$ cat src/rtl/icache_dm.sv
// ---------------------------------------------------------------------------
// icache_dm
// Direct-mapped, read-only instruction cache with one-word blocks.
// Sits between the datapath fetch port and the memory controller's
// instruction port. Hits answer in the same cycle. A miss issues a
// single-word read, fills the frame, and then the access hits in IDLE on
// the following cycle.
//
// Parameters
//   SETS      number of frames (power of 2)
//   CNT_W     width of the saturating hit / miss counters
//
// Ports
//   CLK       clock, rising edge
//   RST       synchronous active-high reset
//   imemREN   datapath fetch request
//   imemaddr  fetch address (word aligned, bits [1:0] ignored)
//   ihit      imemload is valid this cycle
//   imemload  instruction word returned to the datapath
//   iREN      memory read request
//   iaddr     memory read address
//   iwait     memory busy; iload is valid when iREN=1 and iwait=0
//   iload     memory read data
//   hit_cnt   saturating count of hits
//   miss_cnt  saturating count of misses
// ---------------------------------------------------------------------------
module icache_dm #(
    parameter int SETS  = 16,
    parameter int CNT_W = 16
) (
    input  logic             CLK,
    input  logic             RST,
    input  logic             imemREN,
    input  logic [31:0]      imemaddr,
    output logic             ihit,
    output logic [31:0]      imemload,
    output logic             iREN,
    output logic [31:0]      iaddr,
    input  logic             iwait,
    input  logic [31:0]      iload,
    output logic [CNT_W-1:0] hit_cnt,
    output logic [CNT_W-1:0] miss_cnt
);

    localparam int INDEX_W = $clog2(SETS);
    localparam int TAG_W   = 30 - INDEX_W;

    typedef enum logic {
        IDLE = 1'b0,
        MISS = 1'b1
    } state_t;

    state_t state_q, state_d;

    // Only the word address of the missing fetch is kept; byte offset is
    // irrelevant to a word-aligned memory read.
    logic [31:2]      miss_addr_q, miss_addr_d;
    logic [CNT_W-1:0] hit_cnt_q, hit_cnt_d;
    logic [CNT_W-1:0] miss_cnt_q, miss_cnt_d;
    logic [SETS-1:0]  valid_q, valid_d;

    // Tag and data arrays need no reset: a frame is only read through its
    // valid bit, which is cleared on reset.
    logic [TAG_W-1:0] tag_q  [SETS];
    logic [31:0]      data_q [SETS];

    logic [INDEX_W-1:0] req_index;
    logic [TAG_W-1:0]   req_tag;
    logic [INDEX_W-1:0] fill_index;
    logic [TAG_W-1:0]   fill_tag;
    logic               match;
    logic               fill_en;

    // The two low address bits never select anything in a word cache.
    logic unused_addr_bits;
    assign unused_addr_bits = ^imemaddr[1:0];

    function automatic logic [CNT_W-1:0] sat_inc(input logic [CNT_W-1:0] v);
        logic [CNT_W-1:0] one;
        one = {{(CNT_W-1){1'b0}}, 1'b1};
        return (&v) ? v : v + one;
    endfunction

    assign req_index  = imemaddr[2+INDEX_W-1:2];
    assign req_tag    = imemaddr[31:2+INDEX_W];
    assign fill_index = miss_addr_q[2+INDEX_W-1:2];
    assign fill_tag   = miss_addr_q[31:2+INDEX_W];

    // A hit can only happen in IDLE; during a fill the frame contents are
    // not trusted and the request is re-evaluated once back in IDLE.
    assign match = (state_q == IDLE) && imemREN && valid_q[req_index]
                   && (tag_q[req_index] == req_tag);

    assign ihit     = match;
    assign imemload = data_q[req_index];
    assign iREN     = (state_q == MISS);
    assign iaddr    = (state_q == MISS) ? {miss_addr_q, 2'b00} : 32'h0;
    assign hit_cnt  = hit_cnt_q;
    assign miss_cnt = miss_cnt_q;

    // Next-state logic. A fill always completes to the latched miss
    // address, regardless of what the datapath does with imemaddr or
    // imemREN in the meantime, because the memory read cannot be aborted.
    always_comb begin
        state_d     = state_q;
        miss_addr_d = miss_addr_q;
        hit_cnt_d   = hit_cnt_q;
        miss_cnt_d  = miss_cnt_q;
        valid_d     = valid_q;
        fill_en     = 1'b0;
        unique case (state_q)
            IDLE: begin
                if (match) begin
                    hit_cnt_d = sat_inc(hit_cnt_q);
                end else if (imemREN) begin
                    miss_addr_d = imemaddr[31:2];
                    miss_cnt_d  = sat_inc(miss_cnt_q);
                    state_d     = MISS;
                end
            end
            MISS: begin
                if (!iwait) begin
                    fill_en             = 1'b1;
                    valid_d[fill_index] = 1'b1;
                    state_d             = IDLE;
                end
            end
            default: state_d = IDLE;
        endcase
    end

    // Control state and counters. Reset abandons any fill in progress.
    always_ff @(posedge CLK) begin
        if (RST) begin
            state_q     <= IDLE;
            miss_addr_q <= '0;
            hit_cnt_q   <= '0;
            miss_cnt_q  <= '0;
            valid_q     <= '0;
        end else begin
            state_q     <= state_d;
            miss_addr_q <= miss_addr_d;
            hit_cnt_q   <= hit_cnt_d;
            miss_cnt_q  <= miss_cnt_d;
            valid_q     <= valid_d;
        end
    end

    // Frame write on the fill cycle; overwrites unconditionally since the
    // cache is read-only and has nothing to write back.
    always_ff @(posedge CLK) begin
        if (fill_en && !RST) begin
            tag_q[fill_index]  <= fill_tag;
            data_q[fill_index] <= iload;
        end
    end

endmodule

$ cat config.mk
export PLATFORM = ihp-sg13g2
export DESIGN_NAME = icache_dm
export DESIGN_NICKNAME = d
export VERILOG_FILES = /design/src/rtl/icache_dm.sv
export SDC_FILE = /design/constraint.sdc
export NUM_CORES = 1
export LEC_CHECK = 0
export BUFFER_PORTS_ARGS = -buffer_cell sg13g2_buf_4
export CAP_MARGIN = 20
export CORE_MARGIN = 25
export CORE_UTILIZATION = 41
export DETAILED_ROUTE_END_ITERATION = 8
export SYNTH_ARGS = -nofsm -noshare
export SYNTH_HDL_FRONTEND = slang
export SYNTH_SLANG_ARGS = --single-unit
$ cat constraint.sdc
create_clock -name CLK -period 6 [get_ports CLK]
set_clock_uncertainty 0.1 [all_clocks]
set_input_delay 1.2 -clock CLK [delete_from_list [all_inputs] [get_ports CLK]]
set_output_delay 1.2 -clock CLK [all_outputs]
set_load 0.05 [all_outputs]
==> results.sh, run 1 <==
export IMPL_cts_tree="done"
export IMPL_setup_viol=0
export IMPL_vias=26600
export IMPL_yosys_top_cells_count="mux2_1 (1062), dfrbpq_1 (1007), mux4_1 (262), buf_1 (225), nor2b_1 (87)"
export IMPL_die_area_um2=260000
export IMPL_fp_coreArea_um2=210000
export IMPL_drv_fanout=1
export IMPL_antenna_found_initial=0
export IMPL_cts_max_level=5
export IMPL_nets=4577
export IMPL_drive_above_1_share_pct=8.29
export IMPL_synth_avg_cell_area_um2=27.7
export IMPL_wl_per_cell_um=36.0
export IMPL_drt_wl_total_um=162000
export IMPL_wl_metal2_um=83800
export IMPL_die_h_um=510
export IMPL_drt_iter0_drc=874
export IMPL_max_clock_freq_mhz=193
export IMPL_drt_pre_antenna_iters=4
export IMPL_p_leak_nw=7390
export IMPL_slew_headroom_pct=57.6
export IMPL_layoutNonFillerInstCount=4511
export IMPL_well_tap_count=0
export IMPL_placed_cell_area_um2=95300
export IMPL_required_ns=4.70
export IMPL_cts_setup_buffers=0
export IMPL_overflow=0
export IMPL_path_class="in -> out"
export IMPL_startpoint_type="input port"
export IMPL_metal4WireLength_um=727
export IMPL_final_min_clock_period_ns=5.17
export IMPL_synth_area_leaders="dfrbpq_1 (57%), mux2_1 (22%), mux4_1 (12%)"
export IMPL_start_util_pct=41.3
export IMPL_ys_ff_latch=1007
export IMPL_io_buffers=161
export IMPL_numClockSinks=1007
export IMPL_yosys_most_used_dff="dfrbpq_1"
export IMPL_yosys_area_top_type="dfrbpq_1"
export IMPL_place_hpwl_um=120000
export IMPL_hold_violations=0
export IMPL_synth_top_area_share_pct=56.9
export IMPL_fillerInstances=11100
export IMPL_drtAntennaViolNets=0
export IMPL_crit_arrival_ns=3.87
export IMPL_cts_buffers=175
export IMPL_fin_setup_tns_ns=0
export IMPL_grt_pass1_vias=29800
export IMPL_place_congestion=0.498
export IMPL_ys_seq_area_share_pct=56.9
export IMPL_cap_violations=0
export IMPL_grt_max_degree=17
export IMPL_violations="fanout limit"
export IMPL_io_pins=166
export IMPL_clock_latency_ns=0.43
export IMPL_grt_setup_unrepaired="no"
export IMPL_via_per_inst=5.90
export IMPL_clk_pin_slew_ns=0.02
export IMPL_yosysMostFrequentCell="mux2_1"
export IMPL_postLayoutCellArea_um2=103000
export IMPL_clockBufferDepth=4
export IMPL_hold_slack_ns=0.202
export IMPL_root_buffer="buf_16"
export IMPL_post_cts_resized=0
export IMPL_worstMarginPinSlew_ns=1.06
export IMPL_dr_wl_metal3_um=77800
export IMPL_cp_end_kind="output pin"
export IMPL_yosys_warnings=1
export IMPL_fp_dieW_um=510
export IMPL_synth_area_um2=86700
export IMPL_period_share_pct=86.2
export IMPL_status="complete, but fails checks"
export IMPL_worstHoldPathType="reg -> reg"
export IMPL_grt_pass1_wl_um=239000
export IMPL_track_usage_pct=8.00
export IMPL_ctsHoldBuffers=0
export IMPL_cp_max_fo=8
export IMPL_core_rowCount=121
export IMPL_dp_cells=4332
export IMPL_final_max_slew_viol_count=0
export IMPL_synth_cell_types=41
export IMPL_synthCells=3124
export IMPL_area_delta_synth_final_pct=19.2
export IMPL_drc_errors=0
export IMPL_powerDensity_nw_per_um2=165
export IMPL_ir_drop_uv=4050
[worst max-delay path: stages]
cell	delay, ns
buf_4	0.11
buf_2	0.19
buf_1	0.28
buf_1	0.33
buf_1	0.38
buf_1	0.38
buf_1	0.37
mux4_1	0.32
mux4_1	0.20
buf_4	0.12
[flip-flops by register name (all words and copies together), names as in the netlist]
| signal | cells |
|---|---|
| data_q | 512 |
| tag_q | 416 |
| miss_addr_q | 30 |
| hit_cnt | 16 |
| miss_cnt | 16 |
| valid_q | 16 |
| iREN | 1 |
[cells in the final DEF (no fill, tap or decap), types with 3 or more instances in the layout]
master and count:
or3_1 3, nor2b_1 87, a21o_1 17, inv_1 15, nand3b_1 4, nor2_1 66, nand2_1 20, a21oi_1 12
buf_1 389, and2_1 39, nand4_1 16, buf_2 19, xnor2_1 23, buf_4 162, xor2_1 4, nor3_1 27
nand3_1 23, mux4_1 262, nor3_2 4, nor4_1 7, and3_1 6, and4_1 7, dfrbpq_1 1007, tiehi 1007
nand2b_1 9, nor4_2 4, mux2_1 1062, buf_16 177, o21ai_1 16
[power by group]
| group | internal, W | total (W) | switching (W) |
|---|---|---|---|
| clock network | 0.00429 | 0.00642 | 0.00211 |
| registers | 0.00955 | 0.00967 | 0.000122 |
| logic | 0.000509 | 0.000926 | 0.000417 |
| total | 0.0144 | 0.0170 | 0.00265 |
[cells by family after synthesis]
logic type / Yosys count / share of synthesized area [%]
xor gates and xnor gates: 27 / 0.452
buffers and inverters: 385 / 4.75
muxes: 1324 / 33.7
and+or+nand+nor: 331 / 3.55
other: 2 / 0.0167
AOI/OAI and AO/OA: 48 / 0.588
DFF: 1007 / 56.9
[per-layer routing]
metal   share of wire, %  vias to the layer above  track usage, %
Metal5             0.020                        -               0
Metal3                48                      127            14.1
Metal2                52                    12300            18.2
Metal4              0.45                        2          0.0175
Metal1                 -                    14200               -
[cell type report]
class | instances | area, um2 | area share (%)
multi-input cells | 1730 | 33200 | 32.1
flip-flops and latches | 1007 | 49300 | 47.7
clock inverters | 1 | 5.44 | 0.00527
tie cells | 1009 | 7320 | 7.08
repair buffers | 570 | 5350 | 5.17
inverters | 16 | 94.3 | 0.0913
clock buffers | 177 | 8030 | 7.77
diodes | 1 | 5.44 | 0.00527
[final timing paths]
path | end | slack [ns] | startpoint | cells past startpoint
worst max-delay path | imemload[7] | 0.83 | imemaddr[4] | 10
worst min-delay path | valid_q[3]$_SDFFE_PP0P_ | 0.20 | valid_q[3]$_SDFFE_PP0P_ | 2
worst max register to register | data_q[8][21]$_DFFE_PP_ | 2.71 | iREN$_SDFF_PP0_ | 8
worst min register to register | valid_q[3]$_SDFFE_PP0P_ | 0.20 | valid_q[3]$_SDFFE_PP0P_ | 2
[metrics by stage]
stage | utilization, % | total power [W] | setup WS [ns]
finish | 49.2 | 0.0170 | 0.826
global route | 49.2 | 0.0174 | 0.609
CTS | 49.2 | 0.0171 | 0.749
detailed placement | 45.4 | 0.0107 | 0.764
global placement | 45.4 | 0.0107 | 0.713
floorplan | - | 0.0104 | 1.68
No activity file was read; power rests on OpenSTA's default activity.
==> run 2: changes to the inputs <==
--- a/config.mk
+++ b/config.mk
@@ -7,7 +7,6 @@
 export LEC_CHECK = 0
 export BUFFER_PORTS_ARGS = -buffer_cell sg13g2_buf_4
 export CAP_MARGIN = 20
-export CORE_MARGIN = 25
 export CORE_UTILIZATION = 41
 export DETAILED_ROUTE_END_ITERATION = 8
 export SYNTH_ARGS = -nofsm -noshare
==> results.sh, run 2 (synthesis gave the netlist of run 1 again) <==
export IMPL_status="complete, but fails checks"
export IMPL_violations="fanout limit"
export IMPL_cp_end_kind="output pin"
export IMPL_path_delay_family="buffers and inverters"
export IMPL_io_pins=166
export IMPL_start_util_pct=41.3
export IMPL_drive_above_1_share_pct=8.27
export IMPL_largest_register_ffs=512
export IMPL_cts_setup_buffers=0
export IMPL_nets=4575
export IMPL_crit_buf_inv=8
export IMPL_root_buffer="buf_16"
export IMPL_drv_fanout=1
export IMPL_grt_setup_unrepaired="no"
export IMPL_worstMarginPinSlew_ns=1.29
export IMPL_dp_cells=4330
export IMPL_antenna_found_initial=0
export IMPL_required_ns=4.70
export IMPL_hold_slack_ns=0.203
export IMPL_startpoint_type="input port"
export IMPL_vias=26700
export IMPL_drt_pre_antenna_iters=5
export IMPL_wl_metal2_um=82600
export IMPL_crit_arrival_ns=3.86
export IMPL_fp_dieW_um=495
export IMPL_layoutNonFillerInstCount=4508
export IMPL_final_max_slew_viol_count=0
export IMPL_fin_setup_tns_ns=0
export IMPL_largest_register="data_q"
export IMPL_slew_headroom_pct=48.6
export IMPL_track_usage_pct=8.43
export IMPL_die_area_um2=245000
export IMPL_cts_buffers=175
export IMPL_drt_iter0_drc=1003
export IMPL_area_delta_synth_final_pct=19.2
export IMPL_path_class="in -> out"
export IMPL_max_clock_freq_mhz=194
export IMPL_metal4WireLength_um=1080
export IMPL_die_h_um=495
export IMPL_period_share_pct=86.0
export IMPL_drt_wl_total_um=161000
export IMPL_antenna_cells=0
export IMPL_ff2ff_setup_slack_ns=2.38
export IMPL_via_per_inst=5.92
export IMPL_dr_wl_metal3_um=77400
export IMPL_fillerInstances=11100
export IMPL_cpMostUsedCell="buf_1"
export IMPL_place_hpwl_um=118000
export IMPL_place_congestion=0.483
export IMPL_ctsHoldBuffers=0
export IMPL_grt_max_degree=17
export IMPL_grt_pass1_wl_um=237000
export IMPL_post_cts_resized=0
export IMPL_drtAntennaViolNets=0
export IMPL_cts_max_level=5
export IMPL_max_stage_delay_ns=0.38
export IMPL_final_common_cell="mux2_1"
export IMPL_cap_violations=0
export IMPL_cp_max_fo=8
export IMPL_largestRegisters="data_q x512, tag_q x416, miss_addr_q x30"
export IMPL_grt_pass1_vias=29700
export IMPL_slowest_stage="buf_1"
export IMPL_numClockSinks=1007
export IMPL_final_cell_mix="mux2_1 (1062), dfrbpq_1 (1007), tiehi (1007)"
export IMPL_overflow=0
export IMPL_worstHoldPathType="reg -> reg"
export IMPL_highest_layer="Metal5"
export IMPL_well_tap_count=0
export IMPL_p_leak_nw=7390
export IMPL_wl_per_cell_um=35.7
export IMPL_cts_tree="done"
export IMPL_setup_viol=0
export IMPL_clk_pin_slew_ns=0.02
export IMPL_final_min_clock_period_ns=5.16
export IMPL_fp_coreArea_um2=210000
export IMPL_clockBufferDepth=4
export IMPL_hold_violations=0
export IMPL_drc_errors=0
export IMPL_ir_drop_uv=3280
export IMPL_p_total_w=0.0170
export IMPL_clock_latency_ns=0.41
export IMPL_io_buffers=161
export IMPL_crit_chain="buf_4, buf_1, buf_1, buf_1, buf_1, buf_1, buf_1, mux4_1, mux4_1, buf_4"
export IMPL_core_rowCount=121
export IMPL_powerDensity_nw_per_um2=165
## run 2: worst min-delay path, stage by stage (launching register included)
cell and delay, ns:
dfrbpq_1 0.17, inv_1 0.04, o21ai_1 0.05
## run 2: stage by stage
stage                     utilization, %  instance area [um2]  setup WS (ns)
after floorplan                        -                94000           1.68
final                               49.2               103000          0.837
after global placement              45.4                95300          0.794
after detailed placement            45.4                95300          0.808
after CTS                           49.2               103000          0.810
after global routing                49.2               103000          0.563
## run 2: layout make-up
| cell class | instances | area (um2) | share of cell area (%) |
|---|---|---|---|
| flip-flops and latches | 1007 | 49300 | 47.7 |
| clock buffers | 177 | 8030 | 7.77 |
| repair buffers | 568 | 5330 | 5.16 |
| multi-input cells | 1730 | 33200 | 32.2 |
| tie cells | 1009 | 7320 | 7.09 |
| inverters | 16 | 94.3 | 0.0913 |
| clock inverters | 1 | 5.44 | 0.00527 |
## run 2: final timing paths
| check | startpoint | end | cells past startpoint |
|---|---|---|---|
| setup / recovery | imemaddr[4] | imemload[2] | 10 |
| hold reg to reg | valid_q[1]$_SDFFE_PP0P_ | valid_q[1]$_SDFFE_PP0P_ | 2 |
| hold / removal | valid_q[1]$_SDFFE_PP0P_ | valid_q[1]$_SDFFE_PP0P_ | 2 |
| setup reg to reg | iREN$_SDFF_PP0_ | tag_q[12][4]$_DFFE_PP_ | 7 |
## run 2: metal layers
layer | up-vias | track usage, %
Metal1 | 14200 | -
Metal2 | 12300 | 19.1
Metal3 | 165 | 14.8
Metal4 | 2 | 0.0523
Metal5 | - | 0
## run 2: power breakdown
part,internal (W),switching [W]
registers,0.00955,0.000123
logic,0.000509,0.000414
clock network,0.00429,0.00211
total,0.0144,0.00264
==> run 3: changes to the inputs <==
==> constraint.sdc (replaced) <==
create_clock -name CLK -period 6.55 [get_ports CLK]
set_clock_uncertainty 0.1 [all_clocks]
set_input_delay 1.31 -clock CLK [delete_from_list [all_inputs] [get_ports CLK]]
set_output_delay 1.31 -clock CLK [all_outputs]
set_load 0.05 [all_outputs]
==> results.sh, run 3 (synthesis gave the netlist of run 1 again) <==
export IMPL_status="complete, but fails checks"
export IMPL_metal4WireLength_um=1640
export IMPL_crit_buf_inv=4
export IMPL_period_share_pct=84.1
export IMPL_well_tap_count=0
export IMPL_fin_setup_tns_ns=0
export IMPL_worstMarginPinSlew_ns=1.08
export IMPL_grt_setup_unrepaired="no"
export IMPL_grt_max_degree=17
export IMPL_final_cell_mix="mux2_1 (1062), dfrbpq_1 (1007), tiehi (1007)"
export IMPL_p_leak_nw=7400
export IMPL_cp_max_fo=8
export IMPL_max_clock_freq_mhz=182
export IMPL_path_class="in -> out"
export IMPL_drt_pre_antenna_iters=5
export IMPL_placed_cell_area_um2=95200
export IMPL_io_pins=166
export IMPL_antenna_found_initial=0
export IMPL_via_per_inst=5.92
export IMPL_drt_wl_total_um=161000
export IMPL_grt_pass1_vias=29500
export IMPL_slowest_stage="nor4_1"
export IMPL_drt_iter0_drc=968
export IMPL_largest_register_ffs=512
export IMPL_ir_drop_uv=2800
export IMPL_fillerInstances=11100
export IMPL_drive_above_1_share_pct=7.98
export IMPL_hold_violations=0
export IMPL_p_int_w=0.0131
export IMPL_p_comb_share_pct=5.4
export IMPL_cts_setup_buffers=0
export IMPL_pwr_share_seq_pct=56.9
export IMPL_die_h_um=495
export IMPL_crit_chain="buf_4, buf_1, buf_1, mux4_1, mux2_1, mux2_1, mux2_1, nor4_1, and4_1, nand3_1, nor4_1, buf_4"
export IMPL_place_hpwl_um=118000
export IMPL_wl_per_cell_um=35.8
export IMPL_cts_tree="done"
export IMPL_area_delta_synth_final_pct=19.1
export IMPL_max_stage_delay_ns=0.49
export IMPL_die_area_um2=245000
export IMPL_p_switching_w=0.00242
export IMPL_track_usage_pct=8.43
export IMPL_violations="fanout limit"
export IMPL_clk_pin_slew_ns=0.02
export IMPL_largestRegisters="data_q x512, tag_q x416, miss_addr_q x30"
export IMPL_final_min_clock_period_ns=5.51
export IMPL_overflow=0
export IMPL_start_util_pct=41.3
export IMPL_core_rowCount=121
export IMPL_p_sw_share_pct=15.6
export IMPL_cap_violations=0
export IMPL_clock_latency_ns=0.41
export IMPL_slew_headroom_pct=56.9
export IMPL_highest_layer="Metal4"
export IMPL_post_place_ws_ns=0.990
export IMPL_vias=26700
export IMPL_nets=4568
export IMPL_ctsHoldBuffers=0
export IMPL_powerDensity_nw_per_um2=151
export IMPL_path_delay_family="buffers and inverters"
export IMPL_p_clk_share_pct=37.7
export IMPL_largest_register="data_q"
export IMPL_numClockSinks=1007
export IMPL_cp_end_kind="output pin"
export IMPL_utilization_pct=49.1
export IMPL_post_cts_resized=0
export IMPL_io_buffers=161
export IMPL_final_common_cell="mux2_1"
export IMPL_worst_slack_ns=1.04
export IMPL_clockBufferDepth=4
export IMPL_crit_arrival_ns=4.10
export IMPL_cpMostUsedCell="mux2_1"
export IMPL_required_ns=5.14
export IMPL_cts_max_level=5
export IMPL_place_congestion=0.483
export IMPL_drv_fanout=1
export IMPL_drtAntennaViolNets=0
export IMPL_root_buffer="buf_16"
export IMPL_setup_viol=0
export IMPL_wl_metal2_um=83600
export IMPL_antenna_cells=0
export IMPL_grt_pass1_wl_um=238000
export IMPL_worstHoldPathType="reg -> reg"
export IMPL_cts_buffers=175
export IMPL_dr_wl_metal3_um=75900
export IMPL_startpoint_type="input port"
export IMPL_final_max_slew_viol_count=0
export IMPL_drc_errors=0
export IMPL_postLayoutCellArea_um2=103000
export IMPL_fp_dieW_um=495
export IMPL_fp_coreArea_um2=210000
run 3: changes by cell type in the layout (fill, tap and decap cells not counted):
cell   previous run  this run
buf_2            18         5
buf_1           388       395
buf_4           162       161
run 3: per-layer routing:
metal	vias up	GRT usage, %
Metal5	-	0
Metal4	0	0.0523
Metal3	223	14.5
Metal2	12200	19.5
Metal1	14200	-
run 3: worst min-delay path, delay by kind of cell, from the launching register on:
| family | cells | cell delay, ns |
|---|---|---|
| AOI/OAI and AO/OA | 1 | 0.06 |
| buffers and inverters | 1 | 0.04 |
| DFF | 1 | 0.17 |
run 3: area by class of cell:
class | count | area, um2 | share of cell area, %
clock buffers | 177 | 8030 | 7.78
clock inverters | 1 | 5.44 | 0.00527
inverters | 16 | 94.3 | 0.0914
multi-input cells | 1730 | 33200 | 32.2
flip-flops and latches | 1007 | 49300 | 47.8
tie cells | 1009 | 7320 | 7.09
repair buffers | 561 | 5250 | 5.08
run 3: metrics by stage:
step	hold slack [ns]	power [W]	cells
final	0.208	0.0156	4501
after global routing	0.219	0.0159	4501
after CTS	0.209	0.0156	4501
after detailed placement	0.199	0.00977	4323
after global placement	0.195	0.00976	4323
after floorplan	0.178	0.00957	4131
run 3: power by group through the flow:
stage	Clock (W)	Combinational (W)	Sequential [W]
4_1_cts	0.00591	0.000847	0.00886
5_1_grt	0.00613	0.000919	0.00888
3_3_place_gp	0	0.000834	0.00892
3_5_place_dp	0	0.000841	0.00893
2_1_floorplan	0	0.000689	0.00888
6_report	0.00587	0.000846	0.00886
run 3: path summary, 6_finish.rpt:
check        slack [ns]                    start                      end  cells past startpoint
max                1.04              imemaddr[4]                     ihit                     12
min                0.21  valid_q[0]$_SDFFE_PP0P_  valid_q[0]$_SDFFE_PP0P_                      2
max reg2reg        3.30          iREN$_SDFF_PP0_  data_q[7][15]$_DFFE_PP_                      8
min reg2reg        0.21  valid_q[0]$_SDFFE_PP0P_  valid_q[0]$_SDFFE_PP0P_                      2
